**config.mk**
```make
export PLATFORM = ihp-sg13g2
export DESIGN_NAME = multi_clock_generator_flat
export DESIGN_NICKNAME = d
export VERILOG_FILES = /design/src/rtl/multi_clock_generator_if.sv /design/src/rtl/multi_clock_generator.sv /design/src/flat_wrapper.sv
export SDC_FILE = /design/constraint.sdc
export NUM_CORES = 1
export LEC_CHECK = 0
export BUFFER_PORTS_ARGS = -buffer_cell sg13g2_buf_2
export CORE_ASPECT_RATIO = 0.6
export CORE_UTILIZATION = 45
export CTS_BUF_LIST = sg13g2_buf_4
export DETAILED_ROUTE_END_ITERATION = 16
export GPL_ROUTABILITY_DRIVEN = 0
export MAX_ROUTING_LAYER = Metal4
export PLACE_DENSITY = 0.62
export SLEW_MARGIN = 25
export SYNTH_ARGS = -nofsm -noshare
export SYNTH_HDL_FRONTEND = slang
export SYNTH_SLANG_ARGS = --single-unit
```
**constraint.sdc**
```tcl
create_clock -name clk -period 4.1 [get_ports clk]
set_clock_uncertainty 0.05 [all_clocks]
set_input_delay 0.615 -clock clk [delete_from_list [all_inputs] [get_ports clk]]
set_output_delay 0.615 -clock clk [all_outputs]
set_load 0.005 [all_outputs]
```
**src/rtl/multi_clock_generator_if.sv**
```systemverilog
// Bundle of run requests, half-period settings and generated clock outputs
// for a bank of independent divided-clock channels.
interface multi_clock_generator_if #(
    parameter int CHANNELS = 4,
    parameter int WIDTH    = 16
);
    logic [CHANNELS-1:0]       work;
    logic [CHANNELS*WIDTH-1:0] half_period;
    logic [CHANNELS-1:0]       clk_out;
    logic [CHANNELS-1:0]       busy;
    logic [CHANNELS-1:0]       rise;

    modport master (
        output work,
        output half_period,
        input  clk_out,
        input  busy,
        input  rise
    );

    modport slave (
        input  work,
        input  half_period,
        output clk_out,
        output busy,
        output rise
    );
endinterface

```
**src/rtl/multi_clock_generator.sv**
```systemverilog
// Bank of independent 50%-duty clock dividers. Each channel runs whole periods
// of 2*H system cycles while requested and always stops low after a full period.
module multi_clock_generator #(
    parameter int CHANNELS = 4,
    parameter int WIDTH    = 16
) (
    input  logic                   clk,
    input  logic                   rst,
    multi_clock_generator_if.slave bus
);

    typedef enum logic [1:0] {
        ST_IDLE = 2'd0,
        ST_HIGH = 2'd1,
        ST_LOW  = 2'd2
    } state_t;

    for (genvar gi = 0; gi < CHANNELS; gi++) begin : g_chan
        state_t           state_reg, state_next;
        logic [WIDTH-1:0] cnt_reg, cnt_next;
        logic             clk_out_reg, clk_out_next;
        logic             busy_reg, busy_next;
        logic             rise_reg, rise_next;
        logic [WIDTH-1:0] hp;
        logic [WIDTH-1:0] reload;

        // A half-period of 0 runs as 1, so the reload value is never negative.
        assign hp     = bus.half_period[gi*WIDTH +: WIDTH];
        assign reload = (hp == '0) ? '0 : hp - WIDTH'(1);

        always_ff @(posedge clk or posedge rst) begin
            if (rst) begin
                state_reg   <= ST_IDLE;
                cnt_reg     <= '0;
                clk_out_reg <= 1'b0;
                busy_reg    <= 1'b0;
                rise_reg    <= 1'b0;
            end else begin
                state_reg   <= state_next;
                cnt_reg     <= cnt_next;
                clk_out_reg <= clk_out_next;
                busy_reg    <= busy_next;
                rise_reg    <= rise_next;
            end
        end

        always_comb begin
            state_next   = state_reg;
            cnt_next     = cnt_reg;
            clk_out_next = clk_out_reg;
            rise_next    = 1'b0;
            unique case (state_reg)
                ST_IDLE: begin
                    clk_out_next = 1'b0;
                    if (bus.work[gi]) begin
                        state_next   = ST_HIGH;
                        clk_out_next = 1'b1;
                        rise_next    = 1'b1;
                        cnt_next     = reload;
                    end
                end
                ST_HIGH: begin
                    if (cnt_reg != '0) begin
                        cnt_next = cnt_reg - WIDTH'(1);
                    end else begin
                        state_next   = ST_LOW;
                        clk_out_next = 1'b0;
                        cnt_next     = reload;
                    end
                end
                ST_LOW: begin
                    // work is only looked at on the last low cycle, so a period
                    // in progress always completes.
                    if (cnt_reg != '0) begin
                        cnt_next = cnt_reg - WIDTH'(1);
                    end else if (bus.work[gi]) begin
                        state_next   = ST_HIGH;
                        clk_out_next = 1'b1;
                        rise_next    = 1'b1;
                        cnt_next     = reload;
                    end else begin
                        state_next = ST_IDLE;
                        cnt_next   = '0;
                    end
                end
                default: begin
                    state_next   = ST_IDLE;
                    cnt_next     = '0;
                    clk_out_next = 1'b0;
                end
            endcase
            busy_next = (state_next != ST_IDLE);
        end

        assign bus.clk_out[gi] = clk_out_reg;
        assign bus.busy[gi]    = busy_reg;
        assign bus.rise[gi]    = rise_reg;
    end

endmodule

```
**src/flat_wrapper.sv**
```systemverilog
// flat-port wrapper written by rule: the top's interface ports become plain ports
module multi_clock_generator_flat 
#(
    parameter int CHANNELS = 4,
    parameter int WIDTH    = 16
)
  (clk, rst, bus_work, bus_half_period, bus_clk_out, bus_busy, bus_rise);
  multi_clock_generator_if #(.CHANNELS(CHANNELS), .WIDTH(WIDTH)) bus_i ();
  input  logic clk;
  input  logic rst;
  input wire logic [$bits(bus_i.work)-1:0] bus_work;
  input wire logic [$bits(bus_i.half_period)-1:0] bus_half_period;
  output wire logic [$bits(bus_i.clk_out)-1:0] bus_clk_out;
  output wire logic [$bits(bus_i.busy)-1:0] bus_busy;
  output wire logic [$bits(bus_i.rise)-1:0] bus_rise;
  assign bus_i.work = bus_work;
  assign bus_i.half_period = bus_half_period;
  assign bus_clk_out = bus_i.clk_out;
  assign bus_busy = bus_i.busy;
  assign bus_rise = bus_i.rise;
  multi_clock_generator #(.CHANNELS(CHANNELS), .WIDTH(WIDTH)) u_core (.clk(clk), .rst(rst), .bus(bus_i));
endmodule
```
==> out/results.ini <==
[status]
status = finished with violations
violations = max-fanout violations

[timing]
drv_fanout = 1
rsz0062_at_grt = false
setup_slack_ns = 2.08
worst_slew_margin_rel_pct = 78.7
hold_viol_final = 0
fin_crit_sh_pct = 49.2
finalSetupViolCount = 0
drv_slew = 0
tns_ns = 0
fmax_mhz = 495
worst_pin_slew_ns = 0.534
layout_min_cycle_time_ns = 2.02

[clock_tree]
cts.sinks = 84
clock_latency_ns = 0.30
numCtsBuffers = 17
path_clk_slew_ns = 0.05
cts-root-buf = buf_4
cts_tree = done
htreeDepth = 4
postCtsResizedCells = 0
ctsHoldBuffers = 0
postCtsSetupRepairBufs = 0
cts_buffer_depth = 2

[run]
max-cap-violations = 0

[routing]
first_pass_iters = 4
first_iter_violations = 376
drc_errors = 0
drt-total-wl_mm = 18.8
num_vias = 5093
post_drt_wl_per_cell_um = 24.2
viasPerCell = 6.55
final_antenna_net_count = 0

[floorplanning]
row_count = 30
core_um2 = 21900
nWellTaps = 0
die_w_um = 228
die_h_um = 151
start_util_pct = 46.1
die_area_um2 = 34500
io_pins = 82

[synth]
yosysWarnings = 1
yosys.area.top_type = dfrbpq_1
synth_ff_type = dfrbpq_1
syn-num-nets = 757
synthCells = 687
ys_top_cells_by_area = dfrbpq_1 (41%), o21ai_1 (13%), a22oi_1 (4.5%)
synth_area_um2 = 10100
synth_cell_types = 31
ys_seq_elements = 84
synth_top_area_share_pct = 40.8
synth.avg_cell_area_um2 = 14.7
yosysSeqAreaShare_pct = 40.8

[setup_path]
cp_max_fo = 8
endpoint_kind = register
critPathKind = register to register
critPathArrivalTime_ns = 2.15
cp.required_ns = 4.23
cp-start-kind = register

[grt]
grt_remaining_overflow = 0
grt_max_degree = 17
grt_use_total_pct = 10.3
grt_pass1_wl_mm = 30.6
first_global_vias = 5266
grt_antenna_before_repair = 0

[power]
ir_drop_v = 0.00192
power.density_nw_per_um2 = 226
p_total_uw = 2450
p_leak_uw = 0.739

[hold_path]
hp-class = register to register

[finish]
utilization_pct = 49.4
largest_reg_flops = 64
layout_common_cells = o21ai_1 (144), dfrbpq_1 (84), buf_2 (81), a22oi_1 (42), nor2_1 (40)
nets = 837
antennaDiodeCount = 0
drive_gt1_share_pct = 13.8
layout_commonest_cell = o21ai_1
areaGrowthSynthToFinish_pct = 7.21

[placement]
place_ws_ns = 1.79
hpwl_mm = 14.9
numPortBuffers = 81

cells by family (layout without fill, tap and decap cells):
group / Yosys count / after routing / synth area share (%)
buffers and inverters: 73 / 163 / 6.64
AO/OA/AOI/OAI: 231 / 231 / 22.3
AND/OR/NAND/NOR: 249 / 249 / 23.0
flip-flops: 84 / 84 / 40.8
XOR/XNOR: 48 / 48 / 6.91
multiplexers: 2 / 2 / 0.360
routing by layer:
| metal | track usage (%) | wire, um | vias up |
|---|---|---|---|
| Metal2 | 17.1 | 9350 | 2333 |
| Metal5 | - | 0 | - |
| Metal4 | 0.0395 | 278 | 0 |
| Metal1 | - | - | 2683 |
| Metal3 | 13.0 | 9160 | 77 |
Yosys cell counts (all sizes together) (3+ instances only):
cell	instances
o21ai	144
dfrbpq	84
buf	54
a22oi	42
nor2	40
nand2	38
nor3	37
nor2b	25
xnor2	25
a21oi	24
nor4	23
xor2	23
and2	20
inv	19
a21o	17
nand2b	16
or2	14
nand3	13
or3	8
or4	7
a221oi	4
nand4	4
and3	3
stage by stage:
step | hold slack, ns | std cells | instance area [um^2]
after floorplan | 0.212 | 687 | 10100
after global placement | 0.239 | 748 | 10500
after detailed placement | 0.241 | 748 | 10500
after CTS | 0.255 | 777 | 10800
after global routing | 0.281 | 777 | 10800
final | 0.252 | 777 | 10800
final cells by class:
class / count / area (um^2)
Timing Repair Buffer: 115 / 982
Sequential cell: 84 / 4120
Inverter: 19 / 103
Fill cell: 1305 / 11100
Clock buffer: 17 / 247
Multi-Input combinational cell: 530 / 5310
Clock inverter: 12 / 65.3
path summary, 6_finish.rpt:
check,start,cells after the start,endpoint,slack (ns)
setup / recovery,u_core.g_chan[2].cnt_reg[0],7,u_core.g_chan[2].cnt_reg[13],2.08
hold / removal,u_core.g_chan[2].cnt_reg[15],2,u_core.g_chan[2].cnt_reg[15],0.25
setup reg to reg,u_core.g_chan[2].cnt_reg[0],7,u_core.g_chan[2].cnt_reg[13],2.08
hold reg to reg,u_core.g_chan[2].cnt_reg[15],2,u_core.g_chan[2].cnt_reg[15],0.25
max in group asynchronous,rst,6,u_core.g_chan[2].cnt_reg[11],2.52
min in group asynchronous,rst,2,u_core.g_chan[1].busy_reg,0.59
power by group:
part / internal (uW) / switching (uW) / total (uW)
clock network: 160 / 196 / 357
logic: 237 / 293 / 531
registers: 1430 / 134 / 1560
total: 1830 / 623 / 2450
critical path: stages (launching register included):
cell	delay (ns)
dfrbpq_1	0.25
nor4_2	0.34
nand2_2	0.15
o21ai_1	0.28
nand4_1	0.42
buf_1	0.23
a21o_1	0.14
nand3_1	0.04
Power figures use the tool's default switching activity.
